Note: the PDK is modified. The flow below ran on ASAP7 with modified .lib files, in which the cells' delays, pin capacitances and power were randomly rescaled. The results are therefore not those of the original ASAP7. The other PDK files (.lef, .gds, wire RC) are unchanged.

### src/rtl/mod_n_wrap_stage.sv
// ---------------------------------------------------------------------------
// mod_n_wrap_stage
//
// Downstream digit of a two-digit counter. It samples the count of an
// upstream mod-N counter every clock and detects each wrap (N-1 -> 0).
// It counts those wraps modulo M. A wrap raises a one-cycle wrap pulse.
// When this stage's own digit rolls over, a one-cycle carry is raised too.
//
// Optional feature macro: MOD_N_WRAP_CHECK_EN
//   When defined, a sticky err flag is set when an upstream sample is out
//   of range or is not a legal successor of the previous sample.
//   When undefined, err is tied to 0 and no check logic exists.
//
// Ports:
//   clk        in   1   rising-edge clock, shared with the upstream counter
//   clr        in   1   asynchronous active-high reset
//   en         in   1   sample enable; 0 holds all state
//   q_in       in   CW  upstream count value
//   wrap_cnt   out  MW  number of wraps seen, modulo M
//   wrap_pulse out  1   one-cycle pulse per detected wrap
//   carry      out  1   one-cycle pulse when wrap_cnt rolls M-1 -> 0
//   err        out  1   sticky illegal-sequence flag (0 without the macro)
// ---------------------------------------------------------------------------
module mod_n_wrap_stage #(
   parameter int N  = 3,
   parameter int CW = 2,
   parameter int M  = 4,
   parameter int MW = 2
) (
   input  logic          clk,
   input  logic          clr,
   input  logic          en,
   input  logic [CW-1:0] q_in,
   output logic [MW-1:0] wrap_cnt,
   output logic          wrap_pulse,
   output logic          carry,
   output logic          err
);

   typedef enum logic {INIT, TRACK} state_t;

   localparam logic [CW-1:0] Q_LAST   = CW'(N - 1);
   localparam logic [MW-1:0] CNT_LAST = MW'(M - 1);

   state_t        state;
   logic [CW-1:0] prev_q;
   logic          is_wrap;

   // A wrap is the upstream count going from its last legal value to 0.
   // An upstream clear from N-1 looks identical and is counted as a wrap.
   assign is_wrap = (prev_q == Q_LAST) && (q_in == '0);

   // NOTE: all state here uses non-blocking assignments so every register
   // samples the pre-edge values of the others, matching real flops.
   always_ff @(posedge clk or posedge clr) begin
      if (clr) begin
         state      <= INIT;
         prev_q     <= '0;
         wrap_cnt   <= '0;
         wrap_pulse <= 1'b0;
         carry      <= 1'b0;
      end else begin
         // Pulses default low so each lasts exactly one cycle.
         wrap_pulse <= 1'b0;
         carry      <= 1'b0;
         if (en) begin
            prev_q <= q_in;
            case (state)
               // First sample after reset only arms prev_q.
               INIT: state <= TRACK;
               TRACK: begin
                  if (is_wrap) begin
                     wrap_pulse <= 1'b1;
                     if (wrap_cnt == CNT_LAST) begin
                        wrap_cnt <= '0;
                        carry    <= 1'b1;
                     end else begin
                        wrap_cnt <= wrap_cnt + MW'(1);
                     end
                  end
               end
               default: state <= INIT;
            endcase
         end
      end
   end

`ifdef MOD_N_WRAP_CHECK_EN
   logic out_of_range;
   logic legal_step;
   logic seq_bad;

   // NOTE: every signal written here gets a value on every path, so no
   // latch is inferred.
   always_comb begin
      // Zero-extend by one bit so N == 2**CW still compares correctly.
      out_of_range = ({1'b0, q_in} >= (CW + 1)'(N));
      legal_step   = (q_in == prev_q) || (q_in == '0) ||
                     ((prev_q < Q_LAST) && (q_in == prev_q + CW'(1)));
      seq_bad      = out_of_range || !legal_step;
   end

   // Sticky until clr; illegal samples are still captured into prev_q.
   always_ff @(posedge clk or posedge clr) begin
      if (clr) begin
         err <= 1'b0;
      end else if (en && (state == TRACK) && seq_bad) begin
         err <= 1'b1;
      end
   end
`else
   assign err = 1'b0;
`endif

endmodule

### config.mk
export PLATFORM = asap7
export DESIGN_NAME = mod_n_wrap_stage
export DESIGN_NICKNAME = d
export VERILOG_FILES = /design/src/rtl/mod_n_wrap_stage.sv
export SDC_FILE = /design/constraint.sdc
export NUM_CORES = 1
export LEC_CHECK = 0
export BC_NLDM_LIB_FILES = /design/modified/asap7sc7p5t_AO_RVT_FF_nldm_211120.lib /design/modified/asap7sc7p5t_INVBUF_RVT_FF_nldm_220122.lib /design/modified/asap7sc7p5t_OA_RVT_FF_nldm_211120.lib /design/modified/asap7sc7p5t_SIMPLE_RVT_FF_nldm_211120.lib /design/modified/asap7sc7p5t_SEQ_RVT_FF_nldm_220123.lib
export BUFFER_PORTS_ARGS = -buffer_cell BUFx2_ASAP7_75t_R
export CORE_AREA = 1.2 1.2 5.3 5.5
export CORNER = BC
export CTS_BUF_LIST = BUFx8_ASAP7_75t_R
export CTS_CLUSTER_DIAMETER = 30
export DETAILED_ROUTE_END_ITERATION = 12
export DIE_AREA = 0 0 6.5 6.7
export PLACE_DENSITY_LB_ADDON = 0.12
export SLEW_MARGIN = 20
export SYNTH_ARGS = -nofsm -noshare
export SYNTH_HDL_FRONTEND = slang
export SYNTH_SLANG_ARGS = --single-unit
### constraint.sdc
# times in ps, capacitances in fF
create_clock -name clk -period 140 [get_ports clk]
set_clock_uncertainty 15 [all_clocks]
set_input_delay 42 -clock clk [delete_from_list [all_inputs] [get_ports clk]]
set_output_delay 42 -clock clk [all_outputs]
set_load 2 [all_outputs]
### asap7_excerpts/config.mk
# From asap7/config.mk (excerpt)
# The design's config.mk overrides what is set with ?=.
export DONT_USE_CELLS          = *x1p*_ASAP7* *xp*_ASAP7*
export DONT_USE_CELLS          += SDF* ICG*
export IO_PLACER_H             ?= M4
export IO_PLACER_V             ?= M5
export MIN_ROUTING_LAYER       ?= M2
export MIN_CLK_ROUTING_LAYER   ?= M4
export MAX_ROUTING_LAYER       ?= M7
### asap7_excerpts/tech.lef
# From asap7/lef/asap7_tech_1x_201209.lef (excerpt)
LAYER M2
  TYPE ROUTING ;
  DIRECTION HORIZONTAL ;
  WIDTH 0.018 ;
  PITCH 0.045 0.036 ;
END M2
LAYER M3
  TYPE ROUTING ;
  DIRECTION VERTICAL ;
  PITCH 0.036 ;
  WIDTH 0.018 ;
END M3
LAYER M4
  TYPE ROUTING ;
  DIRECTION HORIZONTAL ;
  PITCH 0.048 ;
  WIDTH 0.024 ;
END M4
LAYER M5
  TYPE ROUTING ;
  DIRECTION VERTICAL ;
  PITCH 0.048 ;
  WIDTH 0.024 ;
END M5
LAYER M6
  TYPE ROUTING ;
  DIRECTION HORIZONTAL ;
  PITCH 0.064 ;
  WIDTH 0.032 ;
END M6
LAYER M7
  TYPE ROUTING ;
  DIRECTION VERTICAL ;
  PITCH 0.064 ;
  WIDTH 0.032 ;
  TYPE ROUTING ;
  DIRECTION VERTICAL ;
END M7
# From asap7/lef/asap7sc7p5t_28_R_1x_220121a.lef (excerpt)
SITE asap7sc7p5t
  CLASS CORE ;
  SIZE 0.054 BY 0.270 ;
END asap7sc7p5t
### asap7_excerpts/setRC.tcl
# From asap7/setRC.tcl (excerpt)
# kohm/um and fF/um, for estimates until the routed wires are extracted.
set_layer_rc -layer M2 -resistance 4.62311E-02 -capacitance 1.84542E-01
set_layer_rc -layer M3 -resistance 3.63251E-02 -capacitance 1.53955E-01
set_layer_rc -layer M4 -resistance 2.03083E-02 -capacitance 1.89434E-01
set_layer_rc -layer M5 -resistance 1.93005E-02 -capacitance 1.71593E-01
set_layer_rc -layer M6 -resistance 1.18619E-02 -capacitance 1.76146E-01
set_layer_rc -layer M7 -resistance 1.25311E-02 -capacitance 1.47030E-01
set_wire_rc -signal -resistance 3.23151E-02 -capacitance 1.73323E-01
set_wire_rc -clock -resistance 5.13971E-02 -capacitance 1.44549E-01
### asap7_excerpts/modified/cells.lib
/* modified .lib: these are not the original PDK's values */
/* Excerpt of the modified library that the flow read. Cells: for some kinds of gate, the type with
   the most instances after synthesis (run 1). It also covers part of the worst setup path after
   layout (run 1). Some of that path's arcs have their delay table, with only the index points near
   the path's slews and loads. Further tables are examples, with their first few index points only.
   All files have the units and conditions of the first. Everything else is left out. */
/* /design/modified/asap7sc7p5t_INVBUF_RVT_FF_nldm_220122.lib (modified) */
library (asap7sc7p5t_INVBUF_RVT_FF_nldm_211120) {
  delay_model : table_lookup;
  capacitive_load_unit (1,ff);
  leakage_power_unit : "1pW";
  time_unit : "1ps";
  voltage_unit : "1V";
  nom_voltage : 0.77;
  lu_table_template (delay_template_7x7_x1) {
    variable_1 : input_net_transition;
    variable_2 : total_output_net_capacitance;
  }
  power_lut_template (power_template_7x7_x1) {
    variable_1 : input_transition_time;
    variable_2 : total_output_net_capacitance;
  }
  cell (BUFx2_ASAP7_75t_R) {
    area : 0.0729;
    leakage_power () {
      value : 84.3692;
    }
    pin (Y) {
      direction : output;
      function : "A";
      max_capacitance : 92.16;
    }
    pin (A) {
      direction : input;
      capacitance : 0.490486;
    }
  }
  cell (BUFx3_ASAP7_75t_R) {
    area : 0.08748;
    pin (Y) {
      direction : output;
      function : "A";
      max_capacitance : 92.16;
      timing () {
        related_pin : "A";
        timing_sense : positive_unate;
        timing_type : combinational;
        cell_rise (delay_template_7x7_x1) {
          index_1 ("10, 20, 40");
          index_2 ("1.44, 2.88");
          values ( \
            "11.1586, 12.561", \
            "13.4517, 14.8708", \
            "16.4874, 17.9592" \
          );
        }
      }
    }
    pin (A) {
      direction : input;
      capacitance : 0.589486;
    }
  }
  cell (INVx1_ASAP7_75t_R) {
    area : 0.04374;
    leakage_power () {
      value : 32.6162;
    }
    pin (Y) {
      direction : output;
      function : "!A";
      max_capacitance : 46.08;
      timing () {
        related_pin : "A";
        timing_sense : negative_unate;
        timing_type : combinational;
        cell_rise (delay_template_7x7_x1) {
          index_1 ("10, 20");
          index_2 ("0.72, 1.44");
          values ( \
            "5.35659, 7.10565", \
            "7.03594, 9.35923" \
          );
        }
      }
      internal_power () {
        related_pin : "A";
        rise_power (power_template_7x7_x1) {
          index_1 ("5, 10, 20");
          index_2 ("0.72, 1.44");
          values ( \
            "0.176409, 0.181685", \
            "0.169851, 0.173027", \
            "0.172142, 0.173383" \
          );
        }
      }
    }
    pin (A) {
      direction : input;
      capacitance : 0.622182;
    }
  }
}
/* /design/modified/asap7sc7p5t_OA_RVT_FF_nldm_211120.lib (modified) */
library (asap7sc7p5t_OA_RVT_FF_nldm_211120) {
  lu_table_template (delay_template_7x7_x1) {
    variable_1 : input_net_transition;
    variable_2 : total_output_net_capacitance;
  }
  cell (OA21x2_ASAP7_75t_R) {
    area : 0.10206;
    leakage_power () {
      value : 138.52;
    }
    pin (Y) {
      direction : output;
      function : "(A1 * B) + (A2 * B)";
      max_capacitance : 92.16;
      timing () {
        related_pin : "A1";
        timing_sense : positive_unate;
        timing_type : combinational;
        cell_rise (delay_template_7x7_x1) {
          index_1 ("5, 10, 20");
          index_2 ("1.44, 2.88, 5.76");
          values ( \
            "15.7801, 18.3333, 22.7067", \
            "17.2546, 19.8084, 24.1784", \
            "20.0816, 22.6091, 26.9702" \
          );
        }
      }
    }
    pin (A1) {
      direction : input;
      capacitance : 0.667826;
    }
    pin (A2) {
      direction : input;
      capacitance : 0.700369;
    }
    pin (B) {
      direction : input;
      capacitance : 0.687227;
    }
  }
}
/* /design/modified/asap7sc7p5t_SIMPLE_RVT_FF_nldm_211120.lib (modified) */
library (asap7sc7p5t_SIMPLE_RVT_FF_nldm_250407) {
  lu_table_template (delay_template_7x7) {
    variable_1 : input_net_transition;
    variable_2 : total_output_net_capacitance;
  }
  power_lut_template (power_template_7x7) {
    variable_1 : input_transition_time;
    variable_2 : total_output_net_capacitance;
  }
  cell (AND5x2_ASAP7_75t_R) {
    area : 0.2916;
    cell_leakage_power : 138.46;
    leakage_power () {
      value : 138.46;
    }
    pin (Y) {
      direction : output;
      function : "(A * B * C * D * E)";
      max_capacitance : 368.64;
      timing () {
        related_pin : "A";
        timing_sense : positive_unate;
        timing_type : combinational;
        cell_rise (delay_template_7x7) {
          index_1 ("5, 10, 20");
          index_2 ("5.76, 11.52");
          values ( \
            "24.3985, 32.0185", \
            "25.3899, 33.0243", \
            "27.4847, 35.0979" \
          );
        }
      }
      internal_power () {
        related_pin : "E";
        rise_power (power_template_7x7) {
          index_1 ("5, 10, 20");
          index_2 ("5.76, 11.52, 23.04");
          values ( \
            "0.567789, 0.585925, 0.591338", \
            "0.561457, 0.581839, 0.583338", \
            "0.552495, 0.571844, 0.577716" \
          );
        }
      }
    }
    pin (A) {
      direction : input;
      capacitance : 1.11923;
    }
    pin (B) {
      direction : input;
      capacitance : 1.06976;
    }
    pin (C) {
      direction : input;
      capacitance : 1.1025;
    }
    pin (D) {
      direction : input;
      capacitance : 1.0682;
    }
    pin (E) {
      direction : input;
      capacitance : 1.05613;
    }
  }
  cell (NAND2x1_ASAP7_75t_R) {
    area : 0.08748;
    cell_leakage_power : 111.725;
    leakage_power () {
      value : 111.725;
    }
    pin (Y) {
      direction : output;
      function : "(!A) + (!B)";
      max_capacitance : 46.08;
      timing () {
        related_pin : "A";
        timing_sense : negative_unate;
        timing_type : combinational;
        cell_rise (delay_template_7x7) {
          index_1 ("5, 10");
          index_2 ("0.72, 1.44");
          values ( \
            "10.6243, 13.3674", \
            "12.8698, 15.6292" \
          );
        }
      }
    }
    pin (A) {
      direction : input;
      capacitance : 1.11135;
    }
    pin (B) {
      direction : input;
      capacitance : 1.11297;
    }
  }
  cell (NOR2x2_ASAP7_75t_R) {
    area : 0.1458;
    cell_leakage_power : 88.9959;
    leakage_power () {
      value : 88.9959;
    }
    pin (Y) {
      direction : output;
      function : "(!A * !B)";
      max_capacitance : 92.16;
      timing () {
        related_pin : "A";
        timing_sense : negative_unate;
        timing_type : combinational;
        cell_rise (delay_template_7x7) {
          index_1 ("5, 10");
          index_2 ("1.44, 2.88");
          values ( \
            "8.81031, 11.2977", \
            "10.3606, 12.9346" \
          );
        }
      }
    }
    pin (A) {
      direction : input;
      capacitance : 1.77098;
    }
    pin (B) {
      direction : input;
      capacitance : 1.87033;
    }
  }
  cell (TIEHIx1_ASAP7_75t_R) {
    area : 0.04374;
    cell_leakage_power : 0.847549;
    leakage_power () {
      value : 0.847549;
    }
    pin (H) {
      direction : output;
      function : "1";
    }
  }
  cell (XNOR2x1_ASAP7_75t_R) {
    area : 0.17496;
    cell_leakage_power : 116.498;
    leakage_power () {
      value : 116.498;
    }
    pin (Y) {
      direction : output;
      function : "(A * B) + (!A * !B)";
      max_capacitance : 46.08;
      timing () {
        related_pin : "A";
        timing_sense : non_unate;
        timing_type : combinational;
        cell_rise (delay_template_7x7) {
          index_1 ("5, 10");
          index_2 ("0.72, 1.44");
          values ( \
            "6.89446, 8.73668", \
            "8.35284, 10.1603" \
          );
        }
      }
    }
    pin (A) {
      direction : input;
      capacitance : 1.58035;
    }
    pin (B) {
      direction : input;
      capacitance : 1.59729;
    }
  }
}
/* /design/modified/asap7sc7p5t_SEQ_RVT_FF_nldm_220123.lib (modified) */
library (asap7sc7p5t_SEQ_RVT_FF_nldm_220123) {
  lu_table_template (delay_template_7x7) {
    variable_1 : input_net_transition;
    variable_2 : total_output_net_capacitance;
  }
  power_lut_template (passive_power_template_7x1) {
    variable_1 : input_transition_time;
  }
  cell (DFFASRHQNx1_ASAP7_75t_R) {
    area : 0.37908;
    leakage_power () {
      value : 173.511;
    }
    pin (QN) {
      direction : output;
      function : "IQN";
      max_capacitance : 46.08;
      timing () {
        related_pin : "CLK";
        timing_sense : non_unate;
        timing_type : rising_edge;
        cell_fall (delay_template_7x7) {
          index_1 ("5, 10");
          index_2 ("0.72, 1.44");
          values ( \
            "36.1572, 40.0363", \
            "37.6741, 41.5581" \
          );
        }
      }
    }
    pin (CLK) {
      direction : input;
      capacitance : 0.523278;
      internal_power () {
        when : "(!D * !RESETN * !SETN * !QN)";
        rise_power (passive_power_template_7x1) {
          index_1 ("5, 10, 20");
          values ( \
            "0.317775, 0.313177, 0.308723" \
          );
        }
      }
    }
    pin (D) {
      direction : input;
      capacitance : 0.648366;
    }
    pin (RESETN) {
      direction : input;
      capacitance : 0.835025;
    }
    pin (SETN) {
      direction : input;
      capacitance : 1.21104;
    }
    ff (IQN,IQNN) {
      clear : "!SETN";
      clocked_on : "CLK";
      next_state : "!D";
      preset : "!RESETN";
    }
  }
}
(results with the modified .lib)
# ---- After elaboration in Yosys (flattened, before gate mapping)
# Cells that the tools add are included.
# W data, S select, Z words.
dict set report word_totals {
  reg_bits 7
  in_bits 5
  out_inout_bits 5
}
dict set report op_classes {
  n_addsub 1
  n_eq_ne 2
  n_mux 8
  reduce_logical 3
}
# op count
set ops {}
lappend ops {{$mux W1} 7}
lappend ops {{$eq A2 B2 Y1 const B} 2}
lappend ops {{$reduce_and A3 Y1} 1}
lappend ops {{$add A2 B1 Y2 const B} 1}
lappend ops {{$logic_not A2 Y1} 1}
lappend ops {{$mux W2} 1}
lappend ops {{$logic_and A1 B1 Y1} 1}

# ---- Logic depth before layout (Yosys ltp)
# Gate-level depths: netlist (run 1).
dict set report depth {
  word_depth 5
  mapped_depth 4
  mapped_depth_nobuf 4
}

# ---- Worst setup path before layout (run 1)
# Ideal clock, no wire load.
dict set report synth_path {
  kind {register to register}
  startpoint {register prev_q[1]}
  endpoint {register wrap_cnt[1]}
  arrival_time_ps 111.8
  required_time_ps 109.9
  path_slack_ps -1.9
  stages_incl_launch_ff 5
  n_path_buf 0
  cell_sequence {DFFASRHQNx1 > NOR2x2 > AND5x2 > AND2x4 > XNOR2x1}
}
dict set report synth_via {
  elab_chain_cells 3
}
# item line_no
set synth_rtl {}
lappend synth_rtl {{start: declaration} 46} ;# logic [CW-1:0] prev_q;
lappend synth_rtl {{start signal: assignment} 67} ;# prev_q <= q_in;
lappend synth_rtl {{$eq A2 B2 Y1} 51} ;# assign is_wrap = (prev_q == Q_LAST) && (q_in == '0);
lappend synth_rtl {{$logic_and A1 B1 Y1} 51}
lappend synth_rtl {{$reduce_and A3 Y1 (no line)} --}
lappend synth_rtl {{end signal: assignment} 78} ;# wrap_cnt <= wrap_cnt + MW'(1);
lappend synth_rtl {{end: declaration} 34} ;# output logic [MW-1:0] wrap_cnt,
# Every way passes these cells.
# A chain may end at the register's enable or synchronous reset.

# ---- Final worst setup path (run 1)
dict set report layout_path {
  startpoint {register wrap_cnt[1]}
  endpoint {output wrap_cnt[1]}
}
# No word-level cell between the ends.

# ---- Cells and area after synthesis (run 1), for the excerpt's cell types
# cell_type count total_area_um2
set synth_cells_by_type {}
lappend synth_cells_by_type {INVx1 8 0.350}
lappend synth_cells_by_type {DFFASRHQNx1 7 2.654}
lappend synth_cells_by_type {NAND2x1 3 0.262}
lappend synth_cells_by_type {OA21x2 2 0.204}
lappend synth_cells_by_type {AND5x2 1 0.292}
lappend synth_cells_by_type {XNOR2x1 1 0.175}
lappend synth_cells_by_type {NOR2x2 1 0.146}
lappend synth_cells_by_type {BUFx2 1 0.073}
lappend synth_cells_by_type {TIEHIx1 1 0.044}
lappend synth_cells_by_type {{types not in the excerpt (4)} 4 0.437}
lappend synth_cells_by_type {total 29 4.636}

# ---- Worst setup path after layout (run 1), arc by arc
# Extracted parasitics: loads include the wires, and delays are computed at the effective capacitance, not at the whole load.
dict set report layout_path_start {
  kind {register to output}
  launch_clock_arrival_ps 26.1
}
# cell_type arc edge_in_out input_wire_delay_ps in_slew_ps fanout load_fF cell_delay_ps
set layout_arcs {}
lappend layout_arcs {DFFASRHQNx1 CLK->QN rise->fall 0.0 6.3 2 1.40 40.1}
lappend layout_arcs {INVx1 A->Y fall->rise 0.1 18.6 2 1.25 8.4}
lappend layout_arcs {BUFx3 A->Y rise->rise 0.1 10.1 1 2.24 11.9}
dict set report layout_path_end {
  arrival_time_ps 87.0
  required_time_ps 83.0
  path_slack_ps -4.0
}

(results with the modified .lib)
==> results of run 1 <==
power by group:
group / switching, W / internal, W
Clock: 0.0000306 / 0.000105
Combinational: 0.0000405 / 0.0000753
Sequential: 0.00000756 / 0.0000778
Total: 0.0000786 / 0.000258
cell families after synthesis:
logic type,share of synthesized area
buf+inv,0.0912
simple gates,0.201
compound gates,0.0440
xor+xnor,0.0723
other cells,0.0189
flops,0.572
per-layer routing:
metal,wire (µm),global-route usage,share of wire
M2,22,0.0310,0.30
M3,37,0.0495,0.50
M4,9,0.0242,0.12
M5,4,0.0237,0.054
M6,0,0,0
M7,0,0,0
Yosys cell counts (all sizes together):
| cell | n | area, µm² |
|---|---|---|
| NAND2 | 3 | 0.262 |
| XNOR2 | 2 | 0.335 |
| INV | 8 | 0.350 |
| NOR2 | 1 | 0.146 |
| TIEHI | 1 | 0.0437 |
| AND3 | 1 | 0.0875 |
| BUF | 1 | 0.0729 |
| DFFASRHQN | 7 | 2.65 |
| AND5 | 1 | 0.292 |
| OA21 | 2 | 0.204 |
| AND2 | 1 | 0.146 |
| TIELO | 1 | 0.0437 |
state kept, by name, summed over array words and instances (netlist names):
name and cells:
wrap_pulse 1, prev_q 2, carry 1, state 1
wrap_cnt 2
per-stage QoR:
step,total power [W],instances,cell area [µm²],util,hold slack [ps]
after global placement,0.000155,76,6.63,0.404,22.9
after detailed placement,0.000156,76,6.63,0.404,23.4
after CTS,0.000331,84,7.58,0.462,5.61
final,0.000337,85,7.67,0.468,5.20
after global routing,0.000348,85,7.67,0.468,6.35
after floorplan,0.000133,35,4.90,-,21.8
worst max-delay path: cells and delay by family, from the launching register on:
| kind | cells | cell delay [ps] |
|---|---|---|
| buffers and inverters | 2 | 20 |
| DFF | 1 | 40 |
what timing repair did:
item                                    CTS  global route
gates resized for setup                   2             0
endpoints found under the setup margin    2             2
setup buffers                             4             1
area by class of cell:
cell class	count	area (µm²)
flip-flops and latches	7	2.65
well taps	30	0.875
inverters	8	0.350
repair buffers	17	1.40
multi-input cells	11	1.47
fillers	87	8.73
clock inverters	1	0.0437
tie cells	8	0.350
clock buffers	3	0.525
worst max path at each step:
stage / slack [ps] / endpoint / startpoint / depth (start not counted)
floorplan: 3 / wrap_cnt[1] / prev_q[1] / 4
global placement: -1 / wrap_cnt[1] / q_in[1] / 5
detailed placement: -2 / wrap_cnt[1] / q_in[1] / 5
CTS: -4 / wrap_cnt[1] / wrap_cnt[1] / 2
global route: -7 / wrap_cnt[1] / wrap_cnt[1] / 2
finish: -4 / wrap_cnt[1] / wrap_cnt[1] / 2
==> impl_results.md, run 1 <==
* CTS Buf Count at 3
* Syn avg cell area at 0.160 µm²
* Slew Limit Fails at 0
* Setup violators final at 2
* Slowest stage delay, CP at 40 ps
* Flop-to-flop setup slack at 4 ps
* Clk buf depth at 2
* DRT iter0 DRCs at 4
* Setup CP Type: register to primary output
* Critical path's slowest cell: DFFASRHQNx1
* Status: finished with violations
* RSZ-0062 raised after global routing: yes
* Share of layout cells above drive strength 1 at 0.473
* Total track usage at 0.0255
* Reg-to-Reg Start: prev_q[1]
* Clock period minus worst slack at roughly 140 ps
* Antenna cells at 0
* Crit path capture type: primary output
* Pwr/cell area at approximately 44,000 nW/µm²
* Worst min path class: input pin to async pin
* Synth warn at 1
* Row count at 15
* Post-Place Setup Slack at -2.14 ps
* Seq/Total Area, Yosys at 0.572
* CP Max Fanout at 2
* CTS tree: done
* Vias/cell at approximately 3.5
* Highest clock rate at between 6000 and 7000 MHz
* Clock latency on the worst-skew pair at 26 ps
* Cells after synthesis at 29
* DRC viols at 0
* Via count at between 200 and 300
* Slew margin rel. at 0.885
* Chip width at approximately 6.5 µm
* Final Hold Viols at 0
* Setup ws final at -4.04 ps
* Max_cap viols at 0
* Most frequent cells in the layout: 11 x BUFx3, 9 x INVx1, 7 x DFFASRHQNx1, 7 x TIEHIx1, 6 x BUFx2
* Critical Path AT at ~87 ps
* Final #Nets at 61
* Total global routing overflow at 0
* Routability cong. at roughly 0.45
* Synthesis-stage register bit count at 7
* H-tree depth at 1
* Synthesized area at ~4.6 µm²
* Critical-path cell list: INVx1 -> BUFx3
* Pin count of the biggest net entering global routing at 8
* Initial Util at 0.283
* Area of the die at approximately 44 µm²
* Period utilisation layout at 1.03
* Failing checks: negative setup slack
* Leak pwr at around 3.7 nW
* Reg-to-reg critical path endpoint: wrap_cnt[1]
* HPWL Detailed at between 50 and 60 µm
* Final TNS setup at -7.54 ps
* # hold bufs at CTS at 0
* TritonCTS Sinks at 7
* Worst EP required at about 83 ps
* Slew @ Worst Pin at 36.8 ps
* Ports at 10
* Root buf cell: BUFx8
* Peak supply drop at 10.3 mV
* R2R depth at 4
* Die height at roughly 6.7 µm
* DRT Pass-1 Iters at 2
* Vias in the first global route at between 200 and 300
* Yosys cell types at 13
* Startpoint Class: register
* First-pass GRT wire length at between 100 and 150 µm
* Port bufs at 8
* Worst-path clk slew at 6 ps
* Area growth, synth to finish at 65.4%
* DRT Wirelength at 74 µm
* Most common cell after layout, fill and taps aside: BUFx3
* Floorplan core area at approximately 16 µm²
* Drt wl/cell at slightly below 0.9 µm
* Post-route ant nets at 0
Note: power is estimated with default switching activity, not from simulation.
==> run 2: changes to the inputs <==
--- a/config.mk
+++ b/config.mk
@@ -14,7 +14,9 @@
 export DETAILED_ROUTE_END_ITERATION = 12
 export DIE_AREA = 0 0 6.5 6.7
 export PLACE_DENSITY_LB_ADDON = 0.12
+export SKIP_CTS_REPAIR_TIMING = 1
 export SLEW_MARGIN = 20
 export SYNTH_ARGS = -nofsm -noshare
 export SYNTH_HDL_FRONTEND = slang
 export SYNTH_SLANG_ARGS = --single-unit
+export TNS_END_PERCENT = 20
==> constraint.sdc (replaced) <==
# times in ps, capacitances in fF
create_clock -name clk -period 183 [get_ports clk]
set_clock_uncertainty 15 [all_clocks]
set_input_delay 54.9 -clock clk [delete_from_list [all_inputs] [get_ports clk]]
set_output_delay 54.9 -clock clk [all_outputs]
set_load 2 [all_outputs]
(results with the modified .lib)
==> run 2 against run 1 <==
The flow now finishes without violations. Clock power shrank 24%. Critical path depth unchanged. Die area is the same. Sequential power is 21% lower. Total power down 35%. Design area decreased by 11%. Core utilization fell by 5.0 points. Sequential share of layout area grew 4.1 points. Largest cell class unchanged. Highest routed layer unchanged.
==> impl_results.md, run 2 (same netlist as run 1, synthesis figures left out) <==
* Status: complete, no violations
* Period utilisation layout at 0.906
* CTS Buf Count at 3 (unchanged)
* Port bufs at 8 (unchanged)
* Most frequent cells in the layout: 9 x INVx1, 8 x BUFx2, 7 x DFFASRHQNx1, 7 x TIEHIx1
* Setup crit start: wrap_cnt[0]
* Vias/cell at 3.45 (-1.3%)
* First-pass GRT wire length at 124 µm (+8.8%)
* Clock period minus worst slack at ~170 ps
* Setup violators final at 0 (-2)
* TritonCTS Sinks at 7 (unchanged)
* Die height at 6.70 µm (unchanged)
* Total track usage at 0.0255 (about the same)
* Max_cap viols at 0 (unchanged)
* Pwr/cell area at 31,900 nW/µm² (-27%)
* Final TNS setup at 0 ps (+7.54 ps)
* Chip width at 6.50 µm (unchanged)
* HPWL Detailed at 56.9 µm (-3.4%)
* Area growth, synth to finish at 47.8%
* Top flop regs: prev_q: 2 flops, wrap_cnt: 2 flops
* Drt wl/cell at 0.921 µm (+5.8%)
* Floorplan core area at 16.4 µm² (unchanged)
* Total global routing overflow at 0 (unchanged)
* Crit-path leading delay family: flip-flops
* Post-route ant nets at 0 (unchanged)
* Area of the die at 43.6 µm² (unchanged)
* Most common cell after layout, fill and taps aside: INVx1
* RSZ-0062 raised after global routing: no
* Critical-path cell list: INVx1 -> BUFx2
* Slew margin rel. at 0.885 (about the same)
* Clk buf depth at 2 (unchanged)
* Vias in the first global route at 295 (-1.0%)
* CTS tree: done
* Final core utilization at 0.418 (-0.0498)
* Row count at 15 (unchanged)
* Slew Limit Fails at 0 (unchanged)
* DR WL M3 at 28 µm (-24%)
* Peak supply drop at 7.29 mV (-29%)
* DRT iter0 DRCs at 2 (-2)
* Reg-to-Reg Start: prev_q[1]
* DRC viols at 0 (unchanged)
* DR WL M4 at 8 µm (-11%)
* Highest clock rate at about 6000 MHz
* WP buf/inv at 2 (unchanged)
* Critical Path AT at 96 ps (+9 ps)
* DRT Pass-1 Iters at 2 (unchanged)
* Clock latency on the worst-skew pair at 26 ps (about the same)
* Via count at 262 (-12%)
* Pin count of the biggest net entering global routing at 8 (unchanged)
* Final instance area at 6.85 µm² (-11%)
* Final Hold Viols at 0 (unchanged)
* DR top layer: M5
* Worst-path clk slew at 6 ps (about the same)
* Leak pwr at 3.05 nW (-18%)
* Slew @ Worst Pin at 36.8 ps (-0.0604 ps)
* Startpoint Class: register
* Critical path's slowest cell: DFFASRHQNx1
* Ports at 10 (unchanged)
* Antenna cells at 0 (unchanged)
* Slowest stage delay, CP at 42 ps (+2 ps)
* Worst min path class: input pin to async pin
* Worst EP required at 113 ps (+30 ps)
* Root buf cell: BUFx8
* Wire length on M2 at 29 µm (+32%)
* Routability cong. at 0.452 (+1.0%)
* Share of layout cells above drive strength 1 at 0.370 (-0.103)
* Initial Util at 0.283 (unchanged)
* Cell Area, Placed at 6.28 µm² (-5.3%)
* CP Max Fanout at 3 (+1)
* DRT Wirelength at 70 µm (-5.4%)
* Crit path capture type: primary output
* Setup CP Type: register to primary output
* H-tree depth at 1 (unchanged)
* Final #Nets at 52 (-15%)
run 2: final timing paths:
kind                       cells past startpoint  slack [ps]           to
min in group clk                               1          23  wrap_cnt[1]
max                                            2          17  wrap_cnt[0]
min reg2reg                                    1          23  wrap_cnt[1]
max in group asynchronous                      2         127  wrap_cnt[1]
min                                            2          18   wrap_pulse
max reg2reg                                    4          37  wrap_cnt[1]
run 2: power breakdown:
part | switching [W] | internal (W)
clock network | 0.0000230 | 0.0000804
logic | 0.0000224 | 0.0000250
registers | 0.00000820 | 0.0000595
total | 0.0000536 | 0.000165
run 2: per-stage QoR:
stage	power [W]	instances	hold WS (ps)	setup WS, ps
after floorplan	0.000101	35	21.8	36.7
after global routing	0.000228	76	19.4	14.5
after global placement	0.000116	72	23.0	20.9
after detailed placement	0.000116	72	23.5	20.4
final	0.000219	76	18.2	17.2
after CTS	0.000221	76	18.3	16.8
run 2: cell type report:
| class | instances | area [µm²] |
|---|---|---|
| fill | 90 | 9.55 |
| sequential | 7 | 2.65 |
| multi-input combinational | 11 | 1.47 |
| tap | 30 | 0.875 |
| timing repair buffer | 8 | 0.583 |
| clock buffer | 3 | 0.525 |
| inverter | 8 | 0.350 |
| tie | 8 | 0.350 |
| clock inverter | 1 | 0.0437 |
run 2: routing by layer:
layer / GRT usage / vias up
M3: 0.0427 / 16
M5: 0.0185 / 0
M2: 0.0475 / 136
M6: 0 / 0
M1: - / 105
M4: 0.0194 / 5
M7: 0 / -
run 2: worst register-to-register path: cells and delay by family (launching register included):
family,cells,stage delay (ps)
flops,1,48
simple gates,3,56
xor+xnor,1,13
==> run 3: changes to the inputs <==
--- a/config.mk
+++ b/config.mk
@@ -13,7 +13,7 @@
 export CTS_CLUSTER_DIAMETER = 30
 export DETAILED_ROUTE_END_ITERATION = 12
 export DIE_AREA = 0 0 6.5 6.7
-export PLACE_DENSITY_LB_ADDON = 0.12
+export PLACE_DENSITY_LB_ADDON = 0.1
 export SKIP_CTS_REPAIR_TIMING = 1
 export SLEW_MARGIN = 20
 export SYNTH_ARGS = -nofsm -noshare
(results with the modified .lib)
==> run 3 against run 2 <==
Core utilization did not move. Critical endpoint unchanged. Non-clock buffer count did not move. Hold slack got worse by 0.40 ps. Highest routed layer unchanged. Largest power group unchanged. Total power rose by 0.12%. Critical path type unchanged. Flip-flop and latch count did not move.
==> impl_results.md, run 3 (same netlist as run 1, synthesis figures left out) <==
* Highest clock rate at 6050 MHz (+0.33%)
* Max_cap viols at 0 (unchanged)
* DRT Wirelength at 68 µm (-2.9%)
* Worst-path clk slew at 6 ps (about the same)
* RSZ-0062 raised after global routing: no
* Period utilisation layout at 0.903 (-0.00295)
* Clock period minus worst slack at 165 ps (-0.540 ps)
* Power share of the combinational group at 0.216 (about the same)
* Flop-to-flop setup slack at 37 ps (about the same)
* Critical Path AT at 95 ps (about the same)
* Setup violators final at 0 (unchanged)
* Critical-path cell list: INVx1 -> BUFx2
* Leak pwr at 3.05 nW (unchanged)
* Top flop regs: prev_q: 2 flops, wrap_cnt: 2 flops
* TritonCTS Sinks at 7 (unchanged)
* Post-route ant nets at 0 (unchanged)
* CTS tree: done
* CTS Buf Count at 3 (unchanged)
* Internal power at 0.000165 W (about the same)
* DRC viols at 0 (unchanged)
* Root buf cell: BUFx8
* Cell Area, Placed at 6.28 µm² (unchanged)
* Final #Nets at 52 (unchanged)
* DRT iter0 DRCs at 0 (-2)
* Clk buf depth at 2 (unchanged)
* Placed cells at 72 (unchanged)
* Hold WS at 17.8 ps (-0.404 ps)
* Final TNS setup at 0 ps (unchanged)
* Slew margin rel. at 0.889 (+0.00366)
* Pin count of the biggest net entering global routing at 8 (unchanged)
* WP buf/inv at 2 (unchanged)
* Clock Power Share at 0.474 (about the same)
* Total global routing overflow at 0 (unchanged)
* Vias/cell at 3.71 (+7.6%)
* Slowest stage delay, CP at 42 ps (about the same)
* Peak supply drop at 8.03 mV (+10%)
* Wire length on M2 at 26 µm (-10%)
* H-tree depth at 1 (unchanged)
* Worst EP required at 113 ps (about the same)
* Clock latency on the worst-skew pair at 26 ps (about the same)
* Initial Util at 0.283 (unchanged)
* Pwr/cell area at 31,900 nW/µm² (+0.12%)
* Final std cells w/o fill at 76 (unchanged)
* Crit path capture type: primary output
* Floorplan core area at 16.4 µm² (unchanged)
* Chip width at 6.50 µm (unchanged)
* Final Hold Viols at 0 (unchanged)
* Via count at 282 (+7.6%)
* Status: complete, no violations
* Antenna cells at 0 (unchanged)
* Slew Limit Fails at 0 (unchanged)
* Vias in the first global route at 297 (+0.68%)
* DR WL M4 at 6 µm (-25%)
* Area growth, synth to finish at 47.8% (unchanged)
* HPWL Detailed at 56.3 µm (-1.1%)
* Die height at 6.70 µm (unchanged)
* Reg power frac at 0.310 (about the same)
* First-pass GRT wire length at 117 µm (-5.6%)
* Startpoint Class: register
* Critical path's slowest cell: DFFASRHQNx1
* Port bufs at 8 (unchanged)
* Ports at 10 (unchanged)
* Final instance area at 6.85 µm² (unchanged)
* Area of the die at 43.6 µm² (unchanged)
* Total track usage at 0.0231 (-0.00241)
* Final core utilization at 0.418 (unchanged)
* Share of layout cells above drive strength 1 at 0.370 (unchanged)
* Row count at 15 (unchanged)
* DR WL M3 at 31 µm (+11%)
* Setup CP Type: register to primary output
* DRT Pass-1 Iters at 1 (-1)
* Worst min path class: input pin to async pin
* Drt wl/cell at 0.895 µm (-2.9%)
* Most frequent cells in the layout: 9 x INVx1, 8 x BUFx2, 7 x DFFASRHQNx1, 7 x TIEHIx1
* Switch Pwr at 0.0000538 W (+0.49%)
* Most common cell after layout, fill and taps aside: INVx1
* DR top layer: M5
* Routability cong. at 0.448 (-0.86%)
* Crit-path leading delay family: flip-flops
* CP Max Fanout at 3 (unchanged)
* Slew @ Worst Pin at 35.6 ps (-1.17 ps)
* Sw Ratio at 0.246 (+0.000897)
run 3: cell counts in the layout (fill, tap and decap cells not counted):
No cell type changed its count.
run 3: power groups by stage:
| stage | logic [W] | clock network [W] | registers, W |
|---|---|---|---|
| 3_3_place_gp | 0.0000474 | 0 | 0.0000682 |
| 6_report | 0.0000474 | 0.000104 | 0.0000678 |
| 2_1_floorplan | 0.0000338 | 0 | 0.0000677 |
| 5_1_grt | 0.0000500 | 0.000107 | 0.0000687 |
| 3_5_place_dp | 0.0000476 | 0 | 0.0000684 |
| 4_1_cts | 0.0000479 | 0.000104 | 0.0000678 |
run 3: per-stage QoR:
stage / power [W] / setup WS [ps]
final: 0.000219 / 17.7
after global routing: 0.000226 / 14.2
after CTS: 0.000220 / 17.9
after detailed placement: 0.000116 / 19.9
after global placement: 0.000116 / 20.8
after floorplan: 0.000101 / 36.7
run 3: area by class of cell:
class | instances | area [µm²]
fill | 93 | 9.55
sequential | 7 | 2.65
multi-input combinational | 11 | 1.47
tap | 30 | 0.875
timing repair buffer | 8 | 0.583
clock buffer | 3 | 0.525
inverter | 8 | 0.350
tie | 8 | 0.350
clock inverter | 1 | 0.0437
run 3: metal layers:
metal  track usage  vias to the layer above
M1               -                      105
M2          0.0404                      147
M3          0.0427                       21
M4          0.0145                        9
M5          0.0175                        0
M6               0                        0
M7               0                        -
run 3: worst paths after layout:
check,start,to,cells past startpoint
worst max-delay path,wrap_cnt[0],wrap_cnt[0],2
worst min-delay path,clr,wrap_pulse,2
worst max register to register,prev_q[1],wrap_cnt[1],4
worst min register to register,wrap_cnt[1],wrap_cnt[1],1
max in group asynchronous,clr,state,2
min in group clk,wrap_cnt[1],wrap_cnt[1],1
run 3: worst reg2reg max path, stage by stage, from the launching register on:
cell,delay (ps)
DFFASRHQNx1,48
NOR2x2,13
AND5x2,29
AND2x4,14
XNOR2x1,14
